## src/rtl/mem_arbiter.sv

```systemverilog
// Shared 16-bit SRAM sequencer: serialises the EX/MEM data access and the IF fetch
// into back-to-back SRAM transactions, stalling the pipeline until both complete.
module mem_arbiter #(
  parameter int WAIT_CYCLES = 1
) (
  input  logic        CLK,
  input  logic        RST,
  input  logic [1:0]  memReadIn,
  input  logic [1:0]  memWriteIn,
  input  logic [15:0] ALUResultIn,
  input  logic [15:0] dataIn,
  input  logic        ifReq,
  input  logic [15:0] ifAddr,
  output logic [15:0] memDataOut,
  output logic [15:0] instrOut,
  output logic        stall,
  output logic [15:0] ramAddr,
  output logic [15:0] ramDataOut,
  input  logic [15:0] ramDataIn,
  output logic        ramDataOE,
  output logic        ramCE_N,
  output logic        ramOE_N,
  output logic        ramWE_N
);

  typedef enum logic [2:0] {
    IDLE  = 3'd0,
    D_RD  = 3'd1,
    D_WR  = 3'd2,
    FETCH = 3'd3,
    DONE  = 3'd4
  } state_t;

  localparam logic [3:0] PH_LAST = 4'(WAIT_CYCLES);
  localparam logic [3:0] PH_HOLD = 4'(WAIT_CYCLES + 1);

  state_t     state;
  logic [3:0] ph;
  logic       d_rd;
  logic       d_wr;

  // A load takes priority over a store presented in the same cycle.
  always_comb begin
    d_rd = (memReadIn == 2'b01);
    d_wr = (memWriteIn == 2'b01) & ~d_rd;
  end

  // Pipeline hold: asserted while any transaction is pending or in flight.
  always_comb begin
    stall = 1'b0;
    if (!RST) begin
      stall = 1'b0;
    end else begin
      case (state)
        IDLE:              stall = d_rd | d_wr | ifReq;
        D_RD, D_WR, FETCH: stall = 1'b1;
        DONE:              stall = 1'b0;
        default:           stall = 1'b0;
      endcase
    end
  end

  // Sequencer FSM; strobes are set for the state/phase being entered so every pin is registered.
  always_ff @(posedge CLK or negedge RST) begin
    if (!RST) begin
      state      <= IDLE;
      ph         <= 4'd0;
      ramAddr    <= 16'h0000;
      ramDataOut <= 16'h0000;
      memDataOut <= 16'h0000;
      instrOut   <= 16'h0000;
      ramDataOE  <= 1'b0;
      ramCE_N    <= 1'b1;
      ramOE_N    <= 1'b1;
      ramWE_N    <= 1'b1;
    end else begin
      case (state)
        IDLE: begin
          ph <= 4'd0;
          if (d_rd) begin
            state   <= D_RD;
            ramAddr <= ALUResultIn;
            ramCE_N <= 1'b0;
            ramOE_N <= 1'b0;
          end else if (d_wr) begin
            state      <= D_WR;
            ramAddr    <= ALUResultIn;
            ramDataOut <= dataIn;
            ramCE_N    <= 1'b0;
            ramDataOE  <= 1'b1;
          end else if (ifReq) begin
            state   <= FETCH;
            ramAddr <= ifAddr;
            ramCE_N <= 1'b0;
            ramOE_N <= 1'b0;
          end else begin
            state <= IDLE;
          end
        end

        D_RD: begin
          if (ph == PH_LAST) begin
            memDataOut <= ramDataIn;
            ph         <= 4'd0;
            if (ifReq) begin
              state   <= FETCH;
              ramAddr <= ifAddr;
            end else begin
              state   <= DONE;
              ramCE_N <= 1'b1;
              ramOE_N <= 1'b1;
            end
          end else begin
            ph <= ph + 4'd1;
          end
        end

        D_WR: begin
          // WE is released one phase before the exit so it never moves with the address.
          if (ph == PH_HOLD) begin
            ph        <= 4'd0;
            ramDataOE <= 1'b0;
            ramWE_N   <= 1'b1;
            if (ifReq) begin
              state   <= FETCH;
              ramAddr <= ifAddr;
              ramOE_N <= 1'b0;
            end else begin
              state   <= DONE;
              ramCE_N <= 1'b1;
            end
          end else begin
            ph <= ph + 4'd1;
            if (ph == 4'd0) begin
              ramWE_N <= 1'b0;
            end else if (ph == PH_LAST) begin
              ramWE_N <= 1'b1;
            end else begin
              ramWE_N <= ramWE_N;
            end
          end
        end

        FETCH: begin
          if (ph == PH_LAST) begin
            instrOut <= ramDataIn;
            ph       <= 4'd0;
            state    <= DONE;
            ramCE_N  <= 1'b1;
            ramOE_N  <= 1'b1;
          end else begin
            ph <= ph + 4'd1;
          end
        end

        DONE: begin
          state <= IDLE;
          ph    <= 4'd0;
        end

        default: begin
          state     <= IDLE;
          ph        <= 4'd0;
          ramDataOE <= 1'b0;
          ramCE_N   <= 1'b1;
          ramOE_N   <= 1'b1;
          ramWE_N   <= 1'b1;
        end
      endcase
    end
  end

endmodule

```

## config.mk

```make
export PLATFORM = ihp-sg13g2
export DESIGN_NAME = mem_arbiter
export DESIGN_NICKNAME = d
export VERILOG_FILES = /design/src/rtl/mem_arbiter.sv
export SDC_FILE = /design/constraint.sdc
export NUM_CORES = 1
export LEC_CHECK = 0
export ABC_AREA = 1
export ABC_CLOCK_PERIOD_IN_PS = 1100
export BUFFER_PORTS_ARGS = -buffer_cell sg13g2_buf_4
export CAP_MARGIN = 40
export CORE_MARGIN = 22
export CORE_UTILIZATION = 30
export DETAILED_ROUTE_END_ITERATION = 8
export PLACE_DENSITY_LB_ADDON = 0.15
export SYNTH_ARGS = -nofsm -noshare
export SYNTH_HDL_FRONTEND = slang
export SYNTH_SLANG_ARGS = --single-unit
```

## constraint.sdc

```tcl
create_clock -name CLK -period 1.1 [get_ports CLK]
set_input_delay 0.055 -clock CLK [delete_from_list [all_inputs] [get_ports CLK]]
set_output_delay 0.055 -clock CLK [all_outputs]
set_load 0.005 [all_outputs]
```

# --- After elaboration in Yosys (flattened, before gate mapping) ---
# Index checks and enable logic that the tools add are counted.
word_totals:
  ff_bits: 75
  input_bits: 71
  output_inout_bits: 69
  wordCells: 92
op_classes:
  n_addsub: 1
  eq_ne: 17
  n_mux: 41
  bitwise_logic: 7
  n_reduce_logical: 16
op_table:
  columns: ["cell", "count"]
  rows:
  - ["16-bit 2-to-1 mux", 5]
  - ["16-bit case mux with 3 select lines", 1]
  - ["1-bit 2-to-1 mux", 19]
  - ["3-bit 2-to-1 mux", 4]
  - ["2-bit inequality test (second input constant)", 6]
  - ["3-bit case mux with 4 select lines", 1]
  - ["1-bit case mux with 5 select lines", 2]
  - ["3-bit AND reduction", 3]
  - ["4-bit 2-to-1 mux", 2]
  - ["4-bit inequality test (second input constant)", 2]
  - ["4-bit case mux with 2 select lines", 1]
  - ["3-bit by 2-bit == test with 1-bit output (second input constant)", 2]
  - ["2-bit 2-to-1 mux", 3]
  - ["2-bit AND reduction", 3]
  - ["6-bit AND reduction", 1]
  - ["3-bit OR reduction", 2]
  - ["5-bit AND reduction", 1]
  - ["4-bit by 1-bit adder with 4-bit output (second input constant)", 1]
  - ["2-bit by 1-bit == test with 1-bit output (second input constant)", 2]
  - ["4-bit by 1-bit == test with 1-bit output (second input constant)", 1]
  - ["4-bit by 2-bit == test with 1-bit output (second input constant)", 1]
  - ["4-bit logical NOT", 1]
  - ["1-bit NOT", 4]
  - ["1-bit case mux with 2 select lines", 2]
  - ["other kinds (11)", 12]

# --- Longest topological paths before layout ---
# Gate-level depths: netlist of run 1.
logic_depth:
  ltp_word: 7
  depth_mapped: 10
  ltp_nobuf: 9

# --- Worst setup path before layout of run 1 ---
# Ideal clock, no wire load.
synth_timing:
  path_kind: "reg-to-reg"
  startpoint: "register state[2]"
  endpoint: "register ramAddr[10]"
  setup_time_ns: 0.116
  t_arrival_ns: 0.914
  required_time_ns: 0.984
  setup_slack_ns: 0.069
  path_stages_with_launch: 10
  n_path_buf: 1
  synth_period_minus_slack_ns: 1.031
  cell_sequence: "dfrbpq_1 nor2_1 nand2_1 nand2_2 nor2b_2 nor2_1 nor2_2 buf_8 nand2_2 nand2_1"
synth_between:
  elab_chain_cells: 3
  elab_cells_between_ends: 8
  classes_between: "eq/ne (4); mux (1); reduce/logical (3)"
synth_rtl:
  columns: ["element", "line_no", "rtl"]
  rows:
  - ["from (decl)", "37", "state_t state;"]
  - ["from (signal assigned)", "66", "state <= IDLE;"]
  - ["from (signal assigned)", "81", "state <= D_RD;"]
  - ["from (signal assigned)", "86", "state <= D_WR;"]
  - ["3-bit by 2-bit == test with 1-bit output, or another cell as far along", "77", "case (state)"]
  - ["2-bit inequality test (no line) or 3-bit nonzero test (tied branches)", null, null]
  - ["3-bit AND reduction (no line)", null, null]
  - ["to (signal assigned)", "82", "ramAddr <= ALUResultIn;"]
  - ["to (signal assigned)", "87", "ramAddr <= ALUResultIn;"]
  - ["to (signal assigned)", "93", "ramAddr <= ifAddr;"]
  - ["to (decl)", "17", "output logic [15:0] ramAddr,"]
# Several ways; a longest one is shown, not always the timed one.
# A chain may end at the register's enable or synchronous reset.

# --- Worst setup path after layout of run 1 ---
layout_timing:
  startpoint: "register state[0]"
  endpoint: "register memDataOut[8]"
layout_between:
  elab_chain_cells: 2
layout_rtl:
  columns: ["element", "line_no", "rtl"]
  rows:
  - ["3-bit by 1-bit == test with 1-bit output", "77", null]
  - ["2-bit AND reduction (no line)", null, null]
  - ["to (signal assigned)", "103", "memDataOut <= ramDataIn;"]
  - ["to (decl)", "14", "output logic [15:0] memDataOut,"]
# Every way passes these cells.

==> flow_results.org, run 1 <==
** Run status
- The run finished, with violations left.
- Violated checks :: max-fanout violations

** Drt
- Routed wirelength normalized by instance count :: 24.2 um
- Initial detailed-routing violation count :: 92
- The routed design has 16,100 um of wire.
- Summing over every cut layer, the via total after detailed routing is 3,353.
- In this run the remaining antenna-violating nets after routing total 0.
- In the routed design, unresolved DRC markers number 0.
- After detailed routing, the number of vias per cell comes to 5.03.
- DRT Pass-1 Iters :: 4

** Synthesis
- Dividing the synthesized area by the synthesized cell count gives 16.0 sq um.
- Number of library cell types mapped by synthesis :: 22
- Counting instances in the post-synthesis netlist gives the leading cell types as 143 x nand2_1, 75 x dfrbpq_1, 34 x o21ai_1.
- Among all cell types in the netlist, the one instantiated most often is nand2_1.
- The number of nets in the synthesized netlist is 474.
- Leading post-synthesis cells by cell area :: dfrbpq_1 57%, nand2_1 16%, o21ai_1 4.8%, mux2_1 4.5%, nand2_2 2.7%
- Post-synth top flop :: dfrbpq_1
- Post-synth top area cell :: dfrbpq_1
- Flip-flop and latch count after synthesis :: 75
- The share of the Yosys chip area taken by registers is 0.569.
- The cell area that synthesis handed to floorplanning was 6460 sq um.
- For this run, the number of Yosys warnings is 1.
- Cell count after synthesis :: 403
- Of the post-synthesis cell area, the dominant cell type holds 0.569.

** CTS
- Worst-path clk slew :: 30 ps
- Clock sink total :: 75
- Max Buffers Root-to-Sink :: 2
- Clock latency on the worst-skew pair, taken at its later pin, is 300 ps.
- Master cell of the clock root buffer :: buf_8
- Number of clock buffers inserted by TritonCTS :: 17
- The H-tree was split into 4 levels.
- TritonCTS built the clock tree.

** Worst setup path
- Worst setup endpoint :: memDataOut[8]
- For the worst setup path, the data arrival time is 1240 ps.
- The startpoint identified for the worst register-to-register timing path is state[0].
- Startpoint class of the critical path :: flip-flop
- Type of destination of the critical path :: flip-flop
- Top fanout value on the critical path :: 8
- Tracing the worst setup path back leads to its startpoint at state[0].
- The setup check on the worst reg-to-reg path leaves a slack of 20 ps.
- STA puts the critical path data required time at 1260 ps.
- Register-to-Register Path Depth :: 7
- The critical path is of the flip-flop to flip-flop type.
- End of the worst register-to-register path :: memDataOut[8]

** Global routing
- In the global route stage, overall resource usage came out at 0.0603.
- Global routing finished with a remaining overflow of 0.
- The via count of the first global-routing pass is 3,706.
- Global-route wire length before repair :: 24,400 um
- Maximum number of pins on one net before global-route repair :: 17
- Antenna violations before repair :: 0

** Layout
- Total inserted antenna cells :: 0
- Layout fillers :: 1,224
- Multi-input gate area :: 2570 sq um
- Count of nets after finishing :: 734
- The sequential cells in the finished layout cover a total of 3680 sq um.
- Area growth from synthesis to layout :: 66.0%
- Final Instance Count excl. Fillers :: 666
- At the end of the flow the core is filled with cells to 0.510.
- Fraction of final layout cells with drive strength greater than 1 :: 0.378

** Pwr
- Power density over the cells :: 1280 nW/um^2
- Leak :: 741 nW
- Worst VDD drop :: 19.3 mV

** Die
- Pin placement for this block handled 140 I/O pins.
- Number of tap cells inserted :: 0
- The die covers 36,400 sq um.
- Core footprint :: 21,000 sq um
- In this run the core area contains 38 standard-cell rows.
- DIE HEIGHT :: 191 um
- Overall die width :: 191 um
- For this configuration, the core starts out at a cell density of 0.307.

** Timing
- For this run, the top clock speed supported by timing is 922 MHz.
- Final Hold Fails :: 0
- Setup repair after global routing missed its margin :: true
- Final setup violation count :: 0
- The clock arrives with 17.7 ps of skew.
- Number of max-slew violations in the final report :: 0
- Minimum clock period after layout :: 1080 ps
- In the finished design, the share of the clock period the worst path needs comes to 0.986.
- The worst pin sits at a relative slew slack of 0.906.
- At the pin with the least slew margin, the transition time is 237 ps.
- The max-fanout violation count was 1.

** Placement
- GP Congestion :: 0.546
- Port buffering added 139 buffers.
- Once detailed placement completed, the half-perimeter wirelength came to 12,700 um.
- Instance count after placement with tap cells included :: 585

** Worst hold path
- Worst hold-check path type :: input pin to flip-flop

** Job
- Max Cap Violations :: 0
[cells in the final DEF (no fill, tap or decap)]
master	n
buf_8	14
buf_1	50
buf_4	150
a22oi_1	1
buf_16	16
nor2b_2	2
nand2b_1	19
o21ai_1	34
a21oi_2	3
nand2_1	121
nand4_1	1
inv_1	35
dlygate4sd3_1	35
dfrbpq_2	5
buf_2	8
inv_4	3
a21oi_1	7
nor2b_1	4
inv_2	1
nor2_2	9
dfrbpq_1	70
nand2_2	38
mux2_1	16
nor3_1	2
nor2_1	11
nor3_2	3
nand3_1	8
[per-layer routing]
layer | GRT usage | routed length, um | share of wire | vias to the layer above
Metal3 | 0.100 | 7170 | 0.45 | 13
Metal1 | - | - | - | 1854
Metal5 | 0 | 0 | 0 | -
Metal4 | 0 | 77 | 0.0048 | 0
Metal2 | 0.146 | 8850 | 0.55 | 1486
[cell families after synthesis]
logic type	share of synthesized area
flops	0.569
compound gates	0.0635
buf+inv	0.0548
simple gates	0.268
mux	0.0449
[per-stage QoR]
stage	TNS (ps)	cell area [sq um]	power, mW	setup slack, ps	hold WS (ps)
finish	0	10700	13.7	15.1	4.54
floorplan	0	6460	7.57	69.5	152
global route	-777	10700	14.5	-82.7	26.4
detailed placement	-162	8950	10.1	-23.3	251
global placement	-25.8	8950	10.0	-7.12	248
CTS	0	10400	13.5	7.10	7.08
[worst min-delay path by stage]
stage,start,depth (start not counted),endpoint
3_5_place_dp,dataIn[11],2,ramDataOut[11]
3_3_place_gp,ramDataIn[12],3,memDataOut[12]
4_1_cts,ALUResultIn[2],5,ramAddr[2]
6_report,ALUResultIn[11],5,ramAddr[11]
5_1_grt,ALUResultIn[7],5,ramAddr[7]
2_1_floorplan,RST,0,instrOut[0]
[critical path: stages, from the launching register on]
cell and delay (ps):
dfrbpq_2 230, inv_1 60, nor3_1 160, buf_1 130
nand2_1 80, buf_8 100, buf_4 90, o21ai_1 100
[layout make-up]
type	count	share of cell area
clock buffers	17	0.0699
clock inverters	5	0.00254
inverters	34	0.0189
multi-input cells	279	0.240
flip-flops and latches	75	0.343
repair buffers	256	0.325
[flip-flops by register name, summed over array words and instances (netlist names), 3 cells and up]
signal      flops
ramDataOut     16
ramAddr        16
ph              4
memDataOut     16
instrOut       16
state           3
[power breakdown]
| group | internal [mW] | total (mW) | switching (mW) |
|---|---|---|---|
| logic | 2.71 | 4.64 | 1.93 |
| clock network | 2.19 | 3.10 | 0.910 |
| registers | 5.47 | 5.98 | 0.511 |
| total | 10.4 | 13.7 | 3.36 |
[timing repair]
action	in CTS	in global routing
resized for setup	8	44
setup buffers	6	20
hold buffers	35	0
hold endpoints to repair	52	0
endpoints found under the setup margin	13	43
pin swaps	2	20
(Power assumes the default switching activity.)
==> inputs of run 2 (changes only) <==
- SETUP_SLACK_MARGIN: unset -> 0.4
==> run 2 against run 1 <==
The run still ends with max-fanout violations unresolved. Fmax is 2.9% higher. Register-to-register slack better by 30 ps. Worst hold slack better by 17 ps. Critical path depth is 3 higher. Global-route usage is 0.28 points higher. Die area stayed put. Critical path type unchanged. Critical endpoint is now ramCE_N. Largest cell class is now non-clock buffers. Largest power group unchanged.
==> flow_results.org, run 2 (same netlist as run 1, synthesis figures left out) <==
** Global routing
- Global-route congestion overflow total :: 0 (unchanged)
- Maximum number of pins on one net before global-route repair :: 17 (unchanged)
- Global-route wire length before repair :: 25,700 um (was 24,400 um)
- Number of global-route vias before repair :: 3,891 (was 3,706)
- Overall fraction of global-route tracks in use :: 0.0631 (was 0.0603)
- Antenna violations before repair :: 0 (unchanged)

** CTS
- Clock tree from TritonCTS :: done (unchanged)
- The worst-skew pair later-pin latency is 290 ps (was 300 ps).
- Max Buffers Root-to-Sink :: 2 (unchanged)
- The clock edge transition at the registers on the reported setup and hold paths was 30 ps (about the same).
- The clock sink count came to 75 (unchanged).
- The H-tree depth reported by CTS was 4 (unchanged).
- Master cell of the clock root buffer :: buf_8 (unchanged)
- Number of clock buffers inserted by TritonCTS :: 17 (unchanged)

** Timing
- Maximum clock frequency :: 948 MHz (was 922 MHz)
- Slew of the pin with the lowest slew margin :: 208 ps (was 237 ps)
- Post-route clock period utilization :: 0.959 (was 0.986)
- Setup repair after global routing missed its margin :: true (unchanged)
- Number of max-slew violations in the final report :: 0 (unchanged)
- Pins over their fanout limit :: 1 (unchanged)
- The setup-violating endpoint count in the final report was 0 (unchanged).
- Worst relative slew slack :: 0.917 (was 0.906)
- Minimum clock period after layout :: 1050 ps (was 1080 ps)
- Skew final :: 3.51 ps (was 17.7 ps)
- The final-report hold violation count came to 0 (unchanged).
- Accumulated negative setup slack :: 0 ps (unchanged)

** Worst setup path
- Register-to-Register Path Depth :: 10 (was 7)
- Setup slack on the worst flop-to-flop path :: 50 ps (was 20 ps)
- Worst reg2reg startpoint :: state[2] (was state[0])
- The origin of the worst setup path is state[2] (was state[0]).
- The critical setup path kind is flip-flop to flip-flop (unchanged).
- The endpoint required time on the critical path is 1280 ps (was 1260 ps).
- The maximum fanout encountered on the critical timing path came to 7 (was 8).
- Startpoint class of the critical path :: flip-flop (unchanged)
- Type of destination of the critical path :: flip-flop (unchanged)
- Critical Path AT :: 1230 ps (was 1240 ps)

** Pwr
- The static power due to leakage came to 731 nW (was 741 nW).
- The power density over cell area came to 1280 nW/um^2 (about the same).
- The maximum VDD drop was 23.3 mV (was 19.3 mV).
- The post-layout total power was 14.3 mW (was 13.7 mW).

** Die
- DIE HEIGHT :: 191 um (unchanged)
- The area of the die came to 36,400 sq um (unchanged).
- Overall die width :: 191 um (unchanged)
- The core area was 21,000 sq um (unchanged).
- Number of tap cells inserted :: 0 (unchanged)
- Number of top-level pins :: 140 (unchanged)
- Standard-cell row count :: 38 (unchanged)
- Initial standard-cell utilization of the core :: 0.307 (unchanged)

** Run status
- Violated checks :: max-fanout violations (unchanged)
- Outcome :: finished, violations left (unchanged)

** Drt
- The total wirelength of the detailed-routed design is 16,800 um (was 16,100 um).
- The routed length on Metal3 is 6990 um (was 7170 um).
- DRT Pass-1 Iters :: 4 (unchanged)
- Post-detailed-route DRC marker count :: 0 (unchanged)
- The number of violations reported at the end of detailed-routing iteration 0 was 116 (was 92).
- Vias post-DR :: 3,453 (was 3,353)
- Vias per cell :: 4.93 (was 5.03)
- The sum of Metal4 wire segment lengths after detailed routing is 227 um (was 77 um).
- The post-route antenna net violation count was 0 (unchanged).
- Routed wirelength normalized by instance count :: 24.0 um (was 24.2 um)
- Wire length the detailed router placed on Metal2 :: 9560 um (was 8850 um)

** Worst hold path
- Hold path start :: ALUResultIn[8] (was ALUResultIn[11])
- The path class of the lowest-slack min-delay path is input pin to flip-flop (unchanged).
- The cell depth of the worst min-delay path is 5 (unchanged).

** Layout
- Fraction of final layout cells with drive strength greater than 1 :: 0.397 (was 0.378)
- Most frequent cells in the layout: 142 x buf_4, 120 x nand2_1, 73 x buf_1 (was 150 x buf_4, 121 x nand2_1, 70 x dfrbpq_1).
- Total inserted antenna cells :: 0 (unchanged)
- Layout fillers :: 1,151 (was 1,224)
- The final instance area is 11,200 sq um (was 10,700 sq um).
- The area added between synthesis and finish was 72.7% (was 66.0%).
- The most common cell after layout, fill and taps aside is buf_4 (unchanged).
- Count of nets after finishing :: 758 (was 734)

** Job
- Max Cap Violations :: 0 (unchanged)

** Placement
- Post-DP Area :: 8860 sq um (was 8950 sq um)
- GP Congestion :: 0.554 (was 0.546)
- The number of input and output port buffers inserted came to 139 (unchanged).
- Estimated wirelength of the detail-placed design :: 13,000 um (was 12,700 um)
run 2: cell count changes in the layout (fill, tap and decap cells not counted), moves of 3 or more:
cell    change
buf_1      +23
buf_2      +13
buf_4       -8
buf_8       +4
inv_1       -4
inv_2       +4
nor2_1      -4
nor2_2      +4
buf_16      +3
run 2: repair_timing:
item,CTS,global route
setup endpoints to repair,76,81
hold buffers,34,0
resized for setup,50,32
pin swaps,16,6
setup buffers,47,8
endpoints found under the hold margin,50,0
run 2: layer usage:
layer,vias up,global-route usage,share of wire
Metal1,1915,-,-
Metal3,43,0.100,0.42
Metal2,1495,0.158,0.57
Metal4,0,0.000616,0.014
Metal5,-,0,0
run 2: path summary, 6_finish.rpt:
kind	to
min	ramAddr[8]
max reg2reg	ramCE_N
max	ramCE_N
max in group asynchronous	ramDataOut[11]
min reg2reg	ramAddr[0]
min in group asynchronous	memDataOut[11]
run 2: power breakdown:
part | internal [mW] | switching [mW]
sequential | 5.47 | 0.505
clock | 2.29 | 0.937
combinational | 2.93 | 2.13
run 2: metrics by stage:
step	cells	hold slack [ps]	worst slack (ps)	utilization
after global routing	700	15.6	-33.8	0.530
after floorplan	403	152	123	-
after global placement	579	250	35.9	0.421
after CTS	692	2.32	55.4	0.522
after detailed placement	579	250	-16.6	0.421
final	700	22.0	45.4	0.530
run 2: layout make-up:
type                       count  area [sq um]  area share
sequential                    75          3690       0.331
timing repair buffer         280          3800       0.341
clock inverter                 5          27.2     0.00244
inverter                      34           210      0.0189
multi-input combinational    279          2610       0.234
clock buffer                  27           822      0.0737
run 2: worst max-delay path: stages, from the launching register on:
cell      delay (ps)
dfrbpq_2         230
inv_4             40
nand2_1          130
nor2_2           120
buf_1            110
nand2_1           80
nand2_1           50
nor2_2            60
nand2_1           40
nand2_1           50
nand2_1           30
==> inputs of run 3 (changes only) <==
- CELL_PAD_IN_SITES_DETAIL_PLACEMENT: unset -> 2
- CELL_PAD_IN_SITES_GLOBAL_PLACEMENT: unset -> 2
- CORE_ASPECT_RATIO: unset -> 1.4
- CORE_UTILIZATION: 30 -> 28
==> run 3 against run 2 <==
The run still ends with max-fanout violations unresolved. Die area is 6.0% higher. Global-route usage is 0.73 points higher. Register-to-register slack worse by 30 ps. Core utilization is 4.2 points lower. Worst setup slack worse by 27 ps. Critical endpoint is now ph[1]. Sequential share of layout area is 0.18 points higher. Largest power group unchanged. Critical path type unchanged.
==> flow_results.org, run 3 (same netlist as run 1, synthesis figures left out) <==
** Run status
- Outcome: finished, violations left (unchanged).
- Violated checks: max-fanout violations (unchanged).

** Die
- The area of the die was 38,600 sq um (was 36,400 sq um).
- The number of rows in the core area was 47 (was 38).
- Number of top-level pins :: 140 (unchanged)
- The initial cell density of the core came to 0.284 (was 0.307).
- Overall die width :: 172 um (was 191 um)
- The overall die height is 224 um (was 191 um).
- The core area is 22,800 sq um (was 21,000 sq um).
- The well tap count came to 0 (unchanged).

** Worst setup path
- Type of destination of the critical path :: flip-flop (unchanged)
- The endpoint required time on the critical path was 1280 ps (about the same).
- Top fanout value on the critical path :: 3 (was 7)
- Setup slack on the worst flop-to-flop path :: 20 ps (was 50 ps)
- Critical Path AT :: 1260 ps (was 1230 ps)
- Startpoint class of the critical path :: flip-flop (unchanged)
- Start-to-end type of the worst setup path :: flip-flop to flip-flop (unchanged)

** Pwr
- The post-layout total power is 14.6 mW (was 14.3 mW).
- The power density over cell area is 1310 nW/um^2 (was 1280 nW/um^2).
- Leak :: 828 nW (was 731 nW)
- Worst VDD drop :: 19.4 mV (was 23.3 mV)

** Layout
- The final net count was 753 (was 758).
- Most common library cell in the layout ignoring fill and taps :: buf_4 (unchanged)
- The share of post-route cells with drive strength above 1 came to 0.450 (was 0.397).
- Most frequent cells in the layout: 145 x buf_4, 110 x nand2_1, 61 x buf_1, 61 x dfrbpq_1, 49 x nand2_2 (was 142 x buf_4, 120 x nand2_1, 73 x buf_1).
- The final cell count without fillers came to 695 (was 700).
- Area growth from synthesis to layout :: 72.3% (was 72.7%)
- Total inserted antenna cells :: 0 (unchanged)
- Final core utilization :: 0.489 (was 0.530)

** Global routing
- The total grt overflow is 0 (unchanged).
- The number of antenna violations at the first check in global routing came to 0 (unchanged).
- The global router's overall resource usage was 0.0705 (was 0.0631).
- Number of global-route vias before repair :: 3,865 (was 3,891)
- The global-route wire length before repair was 29,400 um (was 25,700 um).
- Maximum number of pins on one net before global-route repair :: 17 (unchanged)

** Timing
- Minimum clock period after layout :: 1080 ps (was 1050 ps)
- Maximum clock frequency :: 925 MHz (was 948 MHz)
- The portion of the clock cycle consumed by the worst path in the final layout came to 0.983 (was 0.959).
- Worst relative slew slack :: 0.904 (was 0.917)
- Skew final :: 8.82 ps (was 3.51 ps)
- Setup slack after layout :: 18.7 ps (was 45.4 ps)
- The pin slew with the least headroom to its limit came to 242 ps (was 208 ps).
- The count of pins over their slew limit is 0 (unchanged).
- Accumulated negative setup slack :: 0 ps (unchanged)
- Pins over their fanout limit :: 1 (unchanged)
- The setup-violating endpoint count in the final report came to 0 (unchanged).
- Setup repair after global routing missed its margin: true (unchanged).
- The final-report hold violation count came to 0 (unchanged).

** Drt
- The total wirelength of the detailed-routed design came to 20,400 um (was 16,800 um).
- Routed wirelength normalized by instance count :: 29.3 um (was 24.0 um)
- Antenna-violating nets left :: 0 (unchanged)
- The detail-routed via count per cell was 5.08 (was 4.93).
- Initial detailed-routing violation count :: 107 (was 116)
- The detailed-router iteration count before antenna repair is 4 (unchanged).
- Post-detailed-route DRC marker count :: 0 (unchanged)
- Vias post-DR :: 3,534 (was 3,453)

** CTS
- The H-tree depth reported by CTS came to 4 (unchanged).
- Number of clock buffers inserted by TritonCTS :: 17 (unchanged)
- Worst-path clk slew :: 30 ps (about the same)
- The CTS tree is done (unchanged).
- The library cell used as clock root buffer was buf_8 (unchanged).
- The clock sink count came to 75 (unchanged).
- The maximum number of buffers from clock root to sink came to 2 (unchanged).
- Clock network latency to the later pin of the worst-skew pair :: 300 ps (was 290 ps)

** Placement
- The number of input and output port buffers inserted was 139 (unchanged).
- The final weighted congestion in routability-driven placement is 0.559 (was 0.554).
- The pre-CTS setup slack came to -47.1 ps (was -16.6 ps).
- The placed cell count came to 577 (was 579).
- The detailed placement HPWL is 15,000 um (was 13,000 um).

** Worst hold path
- Worst hold-check path type :: input pin to flip-flop (unchanged)

** Job
- The total of max-cap violations was 0 (unchanged).
-- run 3: changes by cell type in the layout (fill, tap and decap cells not counted), moves of 2 or more --
cell      change
dfrbpq_2      +7
nand2_2      +10
buf_4         +3
dfrbpq_1      -7
nor2_2        +3
a21oi_1       -2
nand2_1      -10
buf_2         +7
buf_1        -12
buf_16        -3
inv_2         +3
a21oi_2       +2
nor2_1        -3
inv_1         -4
-- run 3: where the power goes --
group / switching, mW / total, mW / internal (mW)
clock: 0.989 / 3.28 / 2.29
sequential: 0.543 / 6.04 / 5.49
combinational: 2.30 / 5.25 / 2.95
total: 3.84 / 14.6 / 10.7
-- run 3: final cells by class --
| class | instances | area, sq um |
|---|---|---|
| fillers | 1412 | 11600 |
| flip-flops and latches | 75 | 3700 |
| repair buffers | 275 | 3690 |
| multi-input cells | 279 | 2670 |
| clock buffers | 27 | 822 |
| inverters | 34 | 221 |
| clock inverters | 5 | 27.2 |
-- run 3: per-layer routing --
layer / GRT usage / vias to the layer above / wire length, um
Metal1: - / 1903 / -
Metal2: 0.188 / 1595 / 12000
Metal3: 0.102 / 34 / 8140
Metal4: 0 / 2 / 220
Metal5: 0 / - / 7
-- run 3: final timing paths --
kind | startpoint | end | cells after the start
setup reg to reg | ph[0] | ph[1] | 12
hold reg to reg | instrOut[12] | instrOut[12] | 2
min in group asynchronous | RST | ramDataOut[3] | 2
hold / removal | ALUResultIn[13] | ramAddr[13] | 5
max in group asynchronous | RST | ramDataOut[11] | 2
setup / recovery | ph[0] | ph[1] | 12
-- run 3: stage by stage --
step	hold WS [ps]	instance area (sq um)
finish	16.9	11100
floorplan	152	6560
global placement	249	8860
global route	7.37	11100
CTS	2.67	10700
detailed placement	253	8860
-- run 3: what timing repair did --
item | CTS | global route
pin swaps | 15 | 23
gates cloned | 0 | 0
setup buffers | 30 | 23
hold buffers | 33 | 0
gates resized for setup | 48 | 65
hold endpoints to repair | 52 | 0
setup endpoints to repair | 79 | 81
-- run 3: critical path: stages (launching register included) --
cell and delay (ps):
dfrbpq_2 200, inv_2 50, nor2_2 70, buf_1 80, buf_1 70, buf_1 60, buf_1 70, buf_1 70
buf_1 80, buf_1 70, buf_1 70, nor2_2 30, nor2_1 50
